**src/rtl/pipeline_pkg.sv**
```systemverilog
// Shared types for the ready/valid pipeline stages: the stage state encoding
// and the default stall-counter width.
package pipeline_pkg;

    typedef enum logic [1:0] {
        INIT  = 2'd0,
        EMPTY = 2'd1,
        FULL  = 2'd2
    } state_t;

    localparam int COUNT_WIDTH_DEFAULT = 16;

endpackage

```
**src/rtl/register_clear_n.sv**
```systemverilog
// Enable register with asynchronous active-low clear to a parameterised value.
module register_clear_n #(
    parameter int                    WORD_WIDTH  = 1,
    parameter logic [WORD_WIDTH-1:0] RESET_VALUE = '0
) (
    input  logic                  clock,
    input  logic                  clear_n,
    input  logic                  enable,
    input  logic [WORD_WIDTH-1:0] next_value,
    output logic [WORD_WIDTH-1:0] value
);

    always_ff @(posedge clock or negedge clear_n) begin
        if (!clear_n) begin
            value <= RESET_VALUE;
        end else if (enable) begin
            value <= next_value;
        end
    end

endmodule

```
**src/rtl/pipeline_reverse_register.sv**
```systemverilog
// Single-entry stage that registers the ready path and passes valid/data through
// while empty. Optional saturating stall counter under PIPELINE_REVERSE_REGISTER_STALL_COUNT_EN.
//
// state | meaning
// INIT  | one-cycle wake-up after clear_n release, nothing accepted or offered
// EMPTY | pass-through, input_ready high
// FULL  | buffer holds one word, input side blocked
module pipeline_reverse_register
    import pipeline_pkg::*;
#(
    parameter int WORD_WIDTH = 0,
`ifdef PIPELINE_REVERSE_REGISTER_STALL_COUNT_EN
    parameter int COUNT_WIDTH = COUNT_WIDTH_DEFAULT,
`endif
    // WORD_WIDTH must be set >= 1; the clamp only keeps an unset default elaborable.
    localparam int DW = (WORD_WIDTH > 0) ? WORD_WIDTH : 1
) (
    input  logic          clock,
    input  logic          clear_n,
    input  logic          input_valid,
    output logic          input_ready,
    input  logic [DW-1:0] input_data,
    output logic          output_valid,
    input  logic          output_ready,
    output logic [DW-1:0] output_data
`ifdef PIPELINE_REVERSE_REGISTER_STALL_COUNT_EN
    ,
    output logic [COUNT_WIDTH-1:0] stall_count
`endif
);

    state_t        state;
    state_t        state_next;
    logic          ready_q;
    logic          buffer_load;
    logic [DW-1:0] buffer;

    always_ff @(posedge clock or negedge clear_n) begin
        if (!clear_n) begin
            state   <= INIT;
            ready_q <= 1'b0;
        end else begin
            state   <= state_next;
            ready_q <= (state_next == EMPTY);
        end
    end

    always_comb begin
        state_next = state;
        case (state)
            INIT:    state_next = EMPTY;
            EMPTY:   if (input_valid && !output_ready) state_next = FULL;
            FULL:    if (output_ready) state_next = EMPTY;
            default: state_next = INIT;
        endcase
    end

    always_comb begin
        output_valid = 1'b0;
        output_data  = buffer;
        case (state)
            EMPTY: begin
                output_valid = input_valid;
                output_data  = input_data;
            end
            FULL: begin
                output_valid = 1'b1;
                output_data  = buffer;
            end
            default: begin
                output_valid = 1'b0;
                output_data  = buffer;
            end
        endcase
    end

    // input_ready is the flop itself, so output_ready never reaches it combinationally.
    assign input_ready = ready_q;

    assign buffer_load = (state == EMPTY) && input_valid && !output_ready;

    register_clear_n #(
        .WORD_WIDTH  (DW),
        .RESET_VALUE ('0)
    ) u_buffer (
        .clock      (clock),
        .clear_n    (clear_n),
        .enable     (buffer_load),
        .next_value (input_data),
        .value      (buffer)
    );

`ifdef PIPELINE_REVERSE_REGISTER_STALL_COUNT_EN
    logic stall_inc;

    assign stall_inc = (state == FULL) && !output_ready && (stall_count != '1);

    register_clear_n #(
        .WORD_WIDTH  (COUNT_WIDTH),
        .RESET_VALUE ('0)
    ) u_stall_count (
        .clock      (clock),
        .clear_n    (clear_n),
        .enable     (stall_inc),
        .next_value (stall_count + COUNT_WIDTH'(1)),
        .value      (stall_count)
    );
`endif

endmodule

```
**config.mk**
```make
export PLATFORM = asap7
export DESIGN_NAME = pipeline_reverse_register
export DESIGN_NICKNAME = d
export VERILOG_FILES = /design/src/rtl/pipeline_pkg.sv /design/src/rtl/register_clear_n.sv /design/src/rtl/pipeline_reverse_register.sv
export SDC_FILE = /design/constraint.sdc
export NUM_CORES = 1
export LEC_CHECK = 0
export BUFFER_PORTS_ARGS = -buffer_cell BUFx3_ASAP7_75t_R
export CELL_PAD_IN_SITES_DETAIL_PLACEMENT = 1
export CELL_PAD_IN_SITES_GLOBAL_PLACEMENT = 2
export CORE_AREA = 1 1 5.1 5.3
export CORNER = TC
export CTS_CLUSTER_SIZE = 20
export DETAILED_ROUTE_END_ITERATION = 10
export DIE_AREA = 0 0 6.1 6.3
export GPL_ROUTABILITY_DRIVEN = 1
export GPL_TIMING_DRIVEN = 0
export PLACE_DENSITY_LB_ADDON = 0.15
export SLEW_MARGIN = 20
export SYNTH_ARGS = -nofsm -noshare
export SYNTH_HDL_FRONTEND = slang
export SYNTH_HIERARCHICAL = 1
export SYNTH_MINIMUM_KEEP_SIZE = 0
export SYNTH_SLANG_ARGS = --single-unit
export TNS_END_PERCENT = 50
```
**constraint.sdc**
```tcl
# times in ps, capacitances in fF
create_clock -name clock -period 525 [get_ports clock]
set_clock_uncertainty 10 [all_clocks]
set_input_delay 26.25 -clock clock [delete_from_list [all_inputs] [get_ports clock]]
set_output_delay 26.25 -clock clock [all_outputs]
set_load 2 [all_outputs]
```
**asap7_excerpts/config.mk**
```make
# Excerpt of asap7/config.mk
# The design's config.mk overrides what is set with ?=.
export DONT_USE_CELLS          = *x1p*_ASAP7* *xp*_ASAP7*
export DONT_USE_CELLS          += SDF* ICG*
export IO_PLACER_H             ?= M4
export IO_PLACER_V             ?= M5
export PLACE_DENSITY ?= 0.60
export MIN_ROUTING_LAYER       ?= M2
export MIN_CLK_ROUTING_LAYER   ?= M4
export MAX_ROUTING_LAYER       ?= M7
```
**asap7_excerpts/tech.lef**
```lef
# Excerpt of asap7/lef/asap7_tech_1x_201209.lef
LAYER M2
  TYPE ROUTING ;
  DIRECTION HORIZONTAL ;
  WIDTH 0.018 ;
  PITCH 0.045 0.036 ;
END M2
LAYER M3
  TYPE ROUTING ;
  DIRECTION VERTICAL ;
  PITCH 0.036 ;
  WIDTH 0.018 ;
END M3
LAYER M4
  TYPE ROUTING ;
  DIRECTION HORIZONTAL ;
  PITCH 0.048 ;
  WIDTH 0.024 ;
END M4
LAYER M5
  TYPE ROUTING ;
  DIRECTION VERTICAL ;
  PITCH 0.048 ;
  WIDTH 0.024 ;
END M5
LAYER M6
  TYPE ROUTING ;
  DIRECTION HORIZONTAL ;
  PITCH 0.064 ;
  WIDTH 0.032 ;
END M6
LAYER M7
  TYPE ROUTING ;
  DIRECTION VERTICAL ;
  PITCH 0.064 ;
  WIDTH 0.032 ;
  TYPE ROUTING ;
  DIRECTION VERTICAL ;
END M7
# Excerpt of asap7/lef/asap7sc7p5t_28_R_1x_220121a.lef
SITE asap7sc7p5t
  CLASS CORE ;
  SIZE 0.054 BY 0.270 ;
END asap7sc7p5t
```
**asap7_excerpts/setRC.tcl**
```tcl
# Excerpt of asap7/setRC.tcl
# kohm/um and fF/um, for estimates until the routed wires are extracted.
set_layer_rc -layer M2 -resistance 4.62311E-02 -capacitance 1.84542E-01
set_layer_rc -layer M3 -resistance 3.63251E-02 -capacitance 1.53955E-01
set_layer_rc -layer M4 -resistance 2.03083E-02 -capacitance 1.89434E-01
set_layer_rc -layer M5 -resistance 1.93005E-02 -capacitance 1.71593E-01
set_layer_rc -layer M6 -resistance 1.18619E-02 -capacitance 1.76146E-01
set_layer_rc -layer M7 -resistance 1.25311E-02 -capacitance 1.47030E-01
set_wire_rc -signal -resistance 3.23151E-02 -capacitance 1.73323E-01
set_wire_rc -clock -resistance 5.13971E-02 -capacitance 1.44549E-01
```
**asap7_excerpts/cells.lib**
```liberty
/* Parts of the Liberty data used for synthesis and timing (excerpt, values as in the source).
   Cells: for some kinds of gate, the type with the most instances after synthesis of the first run.
   Some cells of the worst setup path after layout of the first run are included. Delay tables are
   given for some arcs of that path, cut to the rows and columns near its slews and loads. Where
   several tables fit an arc's edges, the slowest sets its delay; tables that set no delay on this
   path are left out. All files have the units and conditions of the first. Other cells, attributes
   and tables are omitted. */
/* asap7/lib/NLDM/asap7sc7p5t_AO_RVT_TT_nldm_211120.lib.gz */
library (asap7sc7p5t_AO_RVT_TT_nldm_211120) {
  delay_model : table_lookup;
  capacitive_load_unit (1,ff);
  leakage_power_unit : "1pW";
  time_unit : "1ps";
  voltage_unit : "1V";
  input_threshold_pct_fall : 50;
  input_threshold_pct_rise : 50;
  nom_temperature : 25;
  nom_voltage : 0.7;
  output_threshold_pct_fall : 50;
  output_threshold_pct_rise : 50;
  slew_lower_threshold_pct_fall : 10;
  slew_lower_threshold_pct_rise : 10;
  slew_upper_threshold_pct_fall : 90;
  slew_upper_threshold_pct_rise : 90;
  operating_conditions (PVT_0P7V_25C) {
    process : 1;
    temperature : 25;
    voltage : 0.7;
  }
  lu_table_template (delay_template_7x7_x1) {
    variable_1 : input_net_transition;
    variable_2 : total_output_net_capacitance;
  }
  cell (AO21x1_ASAP7_75t_R) {
    area : 0.08748;
    leakage_power () {
      value : 121.333;
    }
    pin (Y) {
      direction : output;
      function : "(A1 * A2) + (B)";
      timing () {
        related_pin : "B";
        timing_sense : positive_unate;
        timing_type : combinational;
        when : "(!A1 * A2)";
        cell_rise (delay_template_7x7_x1) {
          index_1 ("5, 10, 20");
          index_2 ("0.72, 1.44");
          values ( \
            "13.7514, 16.8361", \
            "15.5146, 18.6053", \
            "18.483, 21.5831" \
          );
        }
      }
    }
    pin (A1) {
      direction : input;
      capacitance : 0.556025;
      rise_capacitance : 0.556025;
      fall_capacitance : 0.547479;
    }
    pin (A2) {
      direction : input;
      capacitance : 0.57002;
      rise_capacitance : 0.57002;
      fall_capacitance : 0.56961;
    }
    pin (B) {
      direction : input;
      capacitance : 0.570737;
      rise_capacitance : 0.56451;
      fall_capacitance : 0.570737;
    }
  }
}
/* asap7/lib/NLDM/asap7sc7p5t_INVBUF_RVT_TT_nldm_220122.lib.gz */
library (asap7sc7p5t_INVBUF_RVT_TT_nldm_211120) {
  lu_table_template (delay_template_7x7_x1) {
    variable_1 : input_net_transition;
    variable_2 : total_output_net_capacitance;
  }
  cell (BUFx3_ASAP7_75t_R) {
    area : 0.08748;
    pin (Y) {
      direction : output;
      function : "A";
      timing () {
        related_pin : "A";
        timing_sense : positive_unate;
        timing_type : combinational;
        cell_rise (delay_template_7x7_x1) {
          index_1 ("10, 20");
          index_2 ("1.44, 2.88");
          values ( \
            "17.108, 19.5031", \
            "20.3993, 22.7706" \
          );
        }
      }
    }
    pin (A) {
      direction : input;
      capacitance : 0.62959;
      rise_capacitance : 0.62959;
      fall_capacitance : 0.629566;
    }
  }
  cell (INVx1_ASAP7_75t_R) {
    area : 0.04374;
    leakage_power () {
      value : 51.1588;
    }
    pin (Y) {
      direction : output;
      function : "!A";
    }
    pin (A) {
      direction : input;
      capacitance : 0.619928;
      rise_capacitance : 0.619928;
      fall_capacitance : 0.619647;
    }
  }
  cell (INVx5_ASAP7_75t_R) {
    area : 0.10206;
    pin (Y) {
      direction : output;
      function : "!A";
      timing () {
        related_pin : "A";
        timing_sense : negative_unate;
        timing_type : combinational;
        cell_rise (delay_template_7x7_x1) {
          index_1 ("40, 80");
          index_2 ("2.88, 5.76");
          values ( \
            "13.8627, 18.4145", \
            "18.6264, 24.9926" \
          );
        }
      }
    }
    pin (A) {
      direction : input;
      capacitance : 2.90749;
      rise_capacitance : 2.90695;
      fall_capacitance : 2.90749;
    }
  }
}
/* asap7/lib/NLDM/asap7sc7p5t_SEQ_RVT_TT_nldm_220123.lib */
library (asap7sc7p5t_SEQ_RVT_TT_nldm_220123) {
  lu_table_template (delay_template_7x7) {
    variable_1 : input_net_transition;
    variable_2 : total_output_net_capacitance;
  }
  cell (DFFASRHQNx1_ASAP7_75t_R) {
    area : 0.37908;
    leakage_power () {
      value : 288.555;
    }
    pin (QN) {
      direction : output;
      function : "IQN";
      timing () {
        related_pin : "CLK";
        timing_sense : non_unate;
        timing_type : rising_edge;
        cell_fall (delay_template_7x7) {
          index_1 ("5, 10");
          index_2 ("1.44, 2.88, 5.76");
          values ( \
            "58.133, 67.2161, 80.6453", \
            "59.8579, 68.9454, 82.3745" \
          );
        }
      }
    }
    pin (CLK) {
      direction : input;
      capacitance : 0.462899;
      rise_capacitance : 0.462899;
      fall_capacitance : 0.461096;
    }
    pin (D) {
      direction : input;
      capacitance : 0.561679;
      rise_capacitance : 0.561679;
      fall_capacitance : 0.558755;
    }
    pin (RESETN) {
      direction : input;
      capacitance : 0.73979;
      rise_capacitance : 0.73979;
      fall_capacitance : 0.737324;
    }
    pin (SETN) {
      direction : input;
      capacitance : 1.07945;
      rise_capacitance : 1.07724;
      fall_capacitance : 1.07945;
    }
    ff (IQN,IQNN) {
      clear : "!SETN";
      clocked_on : "CLK";
      next_state : "!D";
      preset : "!RESETN";
    }
  }
}
/* asap7/lib/NLDM/asap7sc7p5t_SIMPLE_RVT_TT_nldm_211120.lib.gz */
library (asap7sc7p5t_SIMPLE_RVT_TT_nldm_211120) {
  lu_table_template (delay_template_7x7_x1) {
    variable_1 : input_net_transition;
    variable_2 : total_output_net_capacitance;
  }
  cell (AND3x1_ASAP7_75t_R) {
    area : 0.08748;
    leakage_power () {
      value : 100.76;
    }
    pin (Y) {
      direction : output;
      function : "(A * B * C)";
      timing () {
        related_pin : "C";
        timing_sense : positive_unate;
        timing_type : combinational;
        cell_rise (delay_template_7x7_x1) {
          index_1 ("20, 40, 80");
          index_2 ("0.72, 1.44");
          values ( \
            "26.0358, 29.7683", \
            "28.9377, 32.7618", \
            "33.3822, 37.2865" \
          );
        }
      }
    }
    pin (A) {
      direction : input;
      capacitance : 0.589755;
      rise_capacitance : 0.589102;
      fall_capacitance : 0.589755;
    }
    pin (B) {
      direction : input;
      capacitance : 0.553015;
      rise_capacitance : 0.553015;
      fall_capacitance : 0.541101;
    }
    pin (C) {
      direction : input;
      capacitance : 0.55229;
      rise_capacitance : 0.55229;
      fall_capacitance : 0.539277;
    }
  }
  cell (NAND2x1_ASAP7_75t_R) {
    area : 0.08748;
    leakage_power () {
      value : 91.2355;
    }
    pin (Y) {
      direction : output;
      function : "(!A) + (!B)";
    }
    pin (A) {
      direction : input;
      capacitance : 0.990183;
      rise_capacitance : 0.990183;
      fall_capacitance : 0.953971;
    }
    pin (B) {
      direction : input;
      capacitance : 0.990331;
      rise_capacitance : 0.988843;
      fall_capacitance : 0.990331;
    }
  }
}
```
* After elaboration in Yosys (flattened, before gate mapping)
Index checks and enable logic that the tools add are counted.
Storage, ports and cells: register bits 4, output and inout bits 3, word-level logic and storage cells 16
Operators by class: equal/unequal tests 3, multiplexer cells 5, reductions and logical operators 5
Operators with widths (number):
- $pmux 2 s3 | 1
- $eq 2x1->1 const B | 2
- $mux 2 | 2
- $logic_and 1x1->1 | 3
- $eq 2x2->1 const B | 1
- $logic_not 2->1 | 1
- $pmux 1 s2 | 1
- $logic_not 1->1 | 1
- $mux 1 | 1

* Longest topological paths before layout
Gate-level depths: netlist of the first run.
word-level depth 5, depth in mapped cells 4, gate-level depth less buffers 4

* Cells and area by module
The synthesis of the first run kept the hierarchy.
Modules (own cells, without submodules):
- pipeline_reverse_register | times used 1, cells each 17, area an instance 2.085 um2
- register_clear_n | times used 1, cells each 5, area an instance 0.656 um2

* Least setup slack after synthesis of the first run
No wires, ideal clock.
path type register -> register, start register state[0], end register u_buffer.value, library setup time 8.4 ps, arrival time 172.7 ps, data required time 506.6 ps, setup slack 334.0 ps, cell stages (with the launch flop) 5, period minus slack after synthesis 191.0 ps, cell sequence DFFASRHQNx1 -> INVx5 -> AND4x2 -> NOR2x1 -> AO21x2
Between the ends: word-level cells in the longest chain between the ends 3
RTL lines:
- start, declared | RTL line pipeline_reverse_register.sv:32 | state_t state;
- start signal, assigned | RTL line pipeline_reverse_register.sv:43 | state <= state_next;
- $eq 2x1->1 | RTL line pipeline_reverse_register.sv:80 | assign buffer_load = (state == EMPTY) && input_valid && !output_ready;
- $logic_and 1x1->1 (2 in a row) | RTL line pipeline_reverse_register.sv:80
- named net buffer_load | RTL line pipeline_reverse_register.sv:35 | logic buffer_load;
- end signal, assigned | RTL line register_clear_n.sv:17 | value <= next_value;
- end, declared | RTL line register_clear_n.sv:10 | output logic [WORD_WIDTH-1:0] value
The timed path passes the listed nets, and every way through them passes these cells. A chain may end at the register's enable or synchronous reset.

* Worst setup path after layout of the first run
start register state[0], end output port output_valid
Between the ends: word-level cells in the longest chain between the ends 2, elaborated cells between the ends (all ways) 3, classes of those cells eq/ne: 2; mux: 1
RTL lines:
- $eq 2x2->1 / $eq 2x1->1 (equally long branches) | RTL line pipeline_reverse_register.sv:61 | case (state)
- $pmux 1 s2 (*) | RTL line pipeline_reverse_register.sv:61
- end, declared | RTL line pipeline_reverse_register.sv:23 | output logic output_valid,
Mark *: on every way between the ends. The rest lies on a longest branch, timed or not.

* The excerpt's cells in the synthesized netlist of the first run
Instances and area:
- DFFASRHQNx1 | number 3, area 1.137 um2
- AND3x1 | number 3, area 0.262 um2
- AO21x1 | number 3, area 0.262 um2
- INVx1 | number 3, area 0.131 um2
- NAND2x1 | number 2, area 0.175 um2
- INVx5 | number 1, area 0.102 um2
- other types (6) | number 7, area 0.671 um2
- all cells | number 22, area 2.741 um2

* Cell delays on the worst setup path of the routed design of the first run
Extracted parasitics: loads include the wires, and delays are computed at the effective capacitance, not at the whole load.
Start of the path: path type register -> output, launch clock arrival 34.2 ps
Arc by arc:
- DFFASRHQNx1 | arc CLK to QN, edge in and out rise to fall, input wire delay 0.0 ps, slew at the input 9.7 ps, load capacitance 5.17 fF, cell delay 79.0 ps
- INVx5 | arc A to Y, edge in and out fall to rise, input wire delay 0.9 ps, slew at the input 55.6 ps, load capacitance 4.95 fF, cell delay 19.4 ps
- AND3x1 | arc C to Y, edge in and out rise to rise, input wire delay 0.2 ps, slew at the input 23.1 ps, load capacitance 0.66 fF, cell delay 26.1 ps
- AO21x1 | arc B to Y, edge in and out rise to rise, input wire delay 0.0 ps, slew at the input 13.1 ps, load capacitance 0.68 fF, cell delay 16.3 ps
- BUFx3 | arc A to Y, edge in and out rise to rise, input wire delay 0.1 ps, slew at the input 11.7 ps, load capacitance 2.14 fF, cell delay 18.8 ps
At the end point: arrival time 195.2 ps, data required time 488.8 ps, setup slack 293.6 ps

==> qor.txt, run 1 <==
cell area power density -> 6241 nW/um^2
Die Wd -> 6.100 microns
# rows -> 15
vias in the first global route -> 264
synthesis warning total -> 33
fin crit period -> 231.4 ps
internal power -> 0.00002033 W
Slew @ Worst Pin -> 61.04 ps
Routability Congestion -> 0.4575
CP max-delay cell -> DFFASRHQNx1
Fin Setup TNS -> 0 ps
fill cell count -> 107
Clock H-tree levels -> 1
Crit path largest cell delay -> 79 ps
Finish-stage setup viols -> 0
area grow syn2layout -> 71.81%
DR vias -> 239
Tot Pwr -> 0.00002939 W
IO buf count -> 7
switching share of total power -> 30.83%
CTS tree -> done
post-synthesis cell count -> 22
largest net degree at the start of global routing -> 7
Routed WL per cell -> 0.8636 microns
CTS Buf Count -> 3
reg2reg start -> state[0]
final core area utilization -> 28.71%
f_max -> 4321 MHz
share of post-route cells with drive strength above 1 -> 50.00%
Boundary Pins -> 8
DRT Wirelength -> 57 microns
outcome -> complete, no violations
net switching power -> 0.000009060 W
sequential area share after synthesis -> 41.49%
Starting Density -> 16.71%
RSZ-0062 raised after global routing -> false
Inserted Diodes -> 0
CP max FO -> 6
Sink Count -> 3
#FFs+latches synth -> 3
combinational power share -> 32.6%
period utilization -> 44.08%
synthesized area per cell -> 0.1246 sq um
Max-cap violations -> 0
Clk Latency, worst-skew pair -> 34 ps
clock power share -> 37.9%
die area -> 38.43 sq um
sequential share of power -> 29.5%
vias per cell -> 3.621
nets -> 42
Multi-input gate area -> 1.283 sq um
r2r endpoint -> u_buffer/value
Slew Viols, Final -> 0
drt drc -> 0
Peak VDD IR -> 0.7620 mV
Reg area -> 1.137 sq um
worst hold path type -> in -> async
GRT Residual Overflow -> 0
crit end category -> output port
CORE AREA -> 16.40 sq um
DRT antenna net count -> 0
die height -> 6.300 microns
Root Driver -> BUFx2
crit-path cells -> INVx5 > AND3x1 > AO21x1 > BUFx3
Tot GR Track Use -> 2.368%
Longest Clk Path Bufs -> 2
r2r worst-path depth -> 4
Clock Pin Slew Worst Setup and Hold Paths -> 10 ps
leakage power -> 3.126 nW
WS Path Type -> reg -> out
first-pass GRT wire length -> 100 microns
Post-Syn Area -> 2.741 sq um
Final Hold Viols -> 0
drt pass-1 iters -> 1
flop-to-flop setup slack -> 326 ps
WP data arrival -> 195 ps
Relative slew margins -> 80.93%
placed wire-length estimate -> 45.10 microns
Netlist cell types -> 12
DR iter-0 viols -> 0
CP required -> 489 ps
Setup crit start kind -> register
[flip-flops by register name, summed over array words and instances (netlist names)]
name,flops
state,2
u_buffer/value,1
[area by class of cell]
class | count | area share, %
Tie cell | 3 | 2.786
Clock buffer | 4 | 6.192
Sequential cell | 3 | 24.15
Inverter | 4 | 4.954
Timing Repair Buffer | 9 | 16.10
Multi-Input combinational cell | 13 | 27.24
Tap cell | 30 | 18.58
[worst max-delay path by stage]
stage | from | slack, ps | to
2_1_floorplan | state[0] | 334 | u_buffer/value
3_3_place_gp | state[0] | 329 | u_buffer/value
3_5_place_dp | state[0] | 328 | u_buffer/value
4_1_cts | state[0] | 293 | output_valid
5_1_grt | state[0] | 288 | output_data
6_report | state[0] | 294 | output_valid
[Yosys cell counts]
cell type	number	area, sq um
DFFASRHQNx1	3	1.137
TIEHIx1	2	0.08748
INVx5	1	0.1021
OR2x6	1	0.1750
AND3x1	3	0.2624
AO21x1	3	0.2624
NOR2x1	1	0.08748
AO21x2	1	0.1021
INVx1	3	0.1312
NAND2x1	2	0.1750
AND4x2	1	0.1166
OA21x2	1	0.1021
[worst max-delay path: cells and delay by family, from the launching register on]
kind | cells | cell delay (ps)
flops | 1 | 79
buf+inv | 2 | 38
simple gates | 1 | 26
compound gates | 1 | 16
[cell families after synthesis]
logic type,Yosys count,synth area share (%)
AND/OR/NAND/NOR,8,29.79
AO/OA/AOI/OAI,5,17.02
buffers and inverters,4,8.511
flip-flops,3,41.49
other,2,3.191
[timing repair]
item	CTS	global route
resized for setup	0	0
hold buffers	2	0
setup buffers	0	0
endpoints found under the hold margin	3	0
[per-layer routing]
| layer | wire length, microns | global-route usage [%] | part of all wire, % |
|---|---|---|---|
| M2 | 20 | 3.601 | 35 |
| M3 | 28 | 4.312 | 49 |
| M4 | 4 | 1.835 | 7.0 |
| M5 | 4 | 2.067 | 7.0 |
| M6 | 0 | 0 | 0 |
| M7 | 0 | 0 | 0 |
[power by group through the flow]
stage	sequential, W	clock, W	combinational [W]
2_1_floorplan	0.00000854	0	0.00000626
5_1_grt	0.00000876	0.0000121	0.0000101
6_report	0.00000866	0.0000111	0.00000959
4_1_cts	0.00000867	0.0000113	0.00000971
3_5_place_dp	0.00000875	0	0.00000943
3_3_place_gp	0.00000874	0	0.00000935
[per-stage QoR]
stage	hold WS, ps	setup WS (ps)	cell area [sq um]	std cells
3_5_place_dp	8.253	328.3	4.272	60
4_1_cts	2.025	293.1	4.709	66
2_1_floorplan	-4.913	334.0	2.785	23
6_report	2.284	293.6	4.709	66
5_1_grt	1.423	287.7	4.709	66
3_3_place_gp	8.348	329.0	4.272	60
[cell usage in the layout, fill, tap and decap left out]
| cell | Yosys | routed |
|---|---|---|
| AND3x1 | 3 | 3 |
| AND4x2 | 1 | 1 |
| AO21x1 | 3 | 3 |
| AO21x2 | 1 | 1 |
| BUFx2 | 0 | 6 |
| BUFx3 | 0 | 7 |
| DFFASRHQNx1 | 3 | 3 |
| INVx1 | 3 | 3 |
| INVx5 | 1 | 1 |
| NAND2x1 | 2 | 2 |
| NOR2x1 | 1 | 1 |
| OA21x2 | 1 | 1 |
| OR2x6 | 1 | 1 |
| TIEHIx1 | 2 | 3 |
Note: power is estimated with default switching activity, not from simulation.
==> run 2, diff against run 1 <==
clock period = 210 ps   (was 525 ps; I/O delays follow)
==> run 2 against run 1 <==
Cell count grew 6.1%. Sequential share of layout area down 1.4 points. Clock-buffer cell count is the same. Non-clock buffer count up 4. The flow now finishes with violations (negative setup slack). Critical path depth stayed put. First-iteration DRC count is the same. Flip-flop and latch count stayed put. Combinational power rose to 2.7 times the previous value. Final area grew 6.2%. Clock power rose to 2.5 times the previous value. Largest cell class unchanged.
==> qor.txt, run 2 (synthesis gave the netlist of run 1 again) <==
max FFs per register -> 2 (unchanged)
Finish-stage setup viols -> 2 (+2)
Routed WL per cell -> 0.8429 microns (-2.4%)
largest net degree at the start of global routing -> 7 (unchanged)
CORE AREA -> 16.40 sq um (unchanged)
Biggest register -> state
flop-to-flop setup slack -> 11 ps (-315 ps)
Clk Latency, worst-skew pair -> 34 ps (about the same)
drt pass-1 iters -> 1 (unchanged)
crit-path cells -> INVx5 > AND3x1 > AO21x1 > BUFx3
Worst Setup SP -> state[0]
Die Wd -> 6.100 microns (unchanged)
first-pass GRT wire length -> 104 microns (+4.0%)
r2r worst-path depth -> 4 (unchanged)
Starting Density -> 16.71% (unchanged)
worst path bufs/invs -> 2 (unchanged)
vias in the first global route -> 286 (+8.3%)
share of post-route cells with drive strength above 1 -> 55.00% (+5.0 points)
WS Path Type -> reg -> out
commonest cells after routing, fill and taps aside -> BUFx2 (10), BUFx3 (7)
final setup margin -> -5.635 ps (-299.2 ps)
routed length on M3 -> 28 microns (unchanged)
Clock Pin Slew Worst Setup and Hold Paths -> 10 ps (about the same)
Inserted Diodes -> 0 (unchanged)
Slew @ Worst Pin -> 61.04 ps (+0.00003052 ps)
Fin Setup TNS -> -10.32 ps (-10.32 ps)
Longest Clk Path Bufs -> 2 (unchanged)
reg2reg start -> state[0]
f_max -> 4637 MHz
outcome -> finished with violations
largest registers -> state: 2 flops, u_buffer/value: 1 flops
r2r endpoint -> u_buffer/value
worst hold path type -> in -> async
placed wire-length estimate -> 45.10 microns (unchanged)
Slew Viols, Final -> 0 (unchanged)
Tot GR Track Use -> 2.445% (+0.077 points)
commonest non-fill, non-tap cell in the layout -> BUFx2
# rows -> 15 (unchanged)
DRT Wirelength -> 59 microns (+3.5%)
nets -> 46 (+9.5%)
CP required -> 190 ps (-299 ps)
Top delay family on crit path -> flip-flops
failing checks -> negative setup slack
cell area power density -> 15,040 nW/um^2 (+140%)
drt drc -> 0 (unchanged)
buffer count from post-CTS setup fixing -> 0 (unchanged)
RSZ-0062 raised after global routing -> true
leakage power -> 3.412 nW (+9.1%)
DR WL M4 -> 5 microns (+25%)
Routability Congestion -> 0.4575 (unchanged)
die area -> 38.43 sq um (unchanged)
fin crit period -> 215.6 ps
Clock H-tree levels -> 1 (unchanged)
DRT antenna net count -> 0 (unchanged)
Root Driver -> BUFx2
setup slack at placement -> 13.32 ps (-315.0 ps)
Peak VDD IR -> 1.911 mV (+150%)
DR vias -> 254 (+6.3%)
GRT Residual Overflow -> 0 (unchanged)
WP data arrival -> 195 ps (about the same)
die height -> 6.300 microns (unchanged)
CP max-delay cell -> DFFASRHQNx1
CP max FO -> 6 (unchanged)
M2 WL -> 19 microns (-5.0%)
max layer used -> M5
Final Hold Viols -> 0 (unchanged)
IO buf count -> 7 (unchanged)
Relative slew margins -> 80.93% (unchanged)
area grow syn2layout -> 82.45%
Crit path largest cell delay -> 79 ps (about the same)
DR iter-0 viols -> 0 (unchanged)
Boundary Pins -> 8 (unchanged)
Setup crit start kind -> register
Sink Count -> 3 (unchanged)
CTS Buf Count -> 3 (unchanged)
vias per cell -> 3.629 (+0.20%)
period utilization -> 102.7%
Max-cap violations -> 0 (unchanged)
CTS tree -> done
crit end category -> output port
## run 2: cell count changes in the layout (fill, tap and decap cells not counted), sizes merged
cell	delta
BUF	+4
## run 2: timing repair
action,4_1_cts,5_1_grt
endpoints found under the hold margin,5,0
hold buffers,6,0
resized for setup,0,0
setup endpoints to repair,2,2
## run 2: where the power goes
part           leakage (nW)  total [W]  switching [W]  internal [W]
Clock                 0.273  0.0000279     0.00000890     0.0000190
Sequential            0.519  0.0000216     0.00000386     0.0000178
Combinational          2.62  0.0000257      0.0000103     0.0000154
## run 2: worst max-delay path by stage
stage | end | depth (start not counted)
after floorplan | u_buffer/value | 4
after global placement | u_buffer/value | 4
after detailed placement | u_buffer/value | 4
after CTS | output_valid | 4
after global routing | output_data | 4
final | output_valid | 4
## run 2: layout make-up
cell class,instances,area (sq um)
clock buffers,4,0.2916
multi-input cells,13,1.283
tie cells,3,0.1312
well taps,30,0.8748
inverters,4,0.2333
repair buffers,13,1.050
fillers,111,11.40
flip-flops and latches,3,1.137
## run 2: per-layer routing
| layer | vias to the layer above | GRT usage [%] |
|---|---|---|
| M7 | - | 0 |
| M6 | 0 | 0 |
| M5 | 0 | 2.285 |
| M4 | 9 | 2.064 |
| M3 | 17 | 4.475 |
| M2 | 126 | 3.395 |
| M1 | 102 | - |
## run 2: worst reg2reg max path, delay by kind of cell, from the launching register on
kind | cells | stage delay, ps
AO/OA/AOI/OAI | 1 | 26
flip-flops | 1 | 79
buffers and inverters | 1 | 20
AND/OR/NAND/NOR | 2 | 57
## run 2: metrics by stage
step / std cells / area (sq um) / utilization [%] / hold WS, ps / power, W
finish: 70 / 5.001 / 30.49 / 2.077 / 0.00007523
CTS: 70 / 5.001 / 30.49 / 1.607 / 0.00007601
detailed placement: 60 / 4.272 / 26.04 / -7.497 / 0.00004545
global route: 70 / 5.001 / 30.49 / 1.496 / 0.00007913
global placement: 60 / 4.272 / 26.04 / -7.402 / 0.00004522
floorplan: 23 / 2.785 / - / -20.66 / 0.00003699
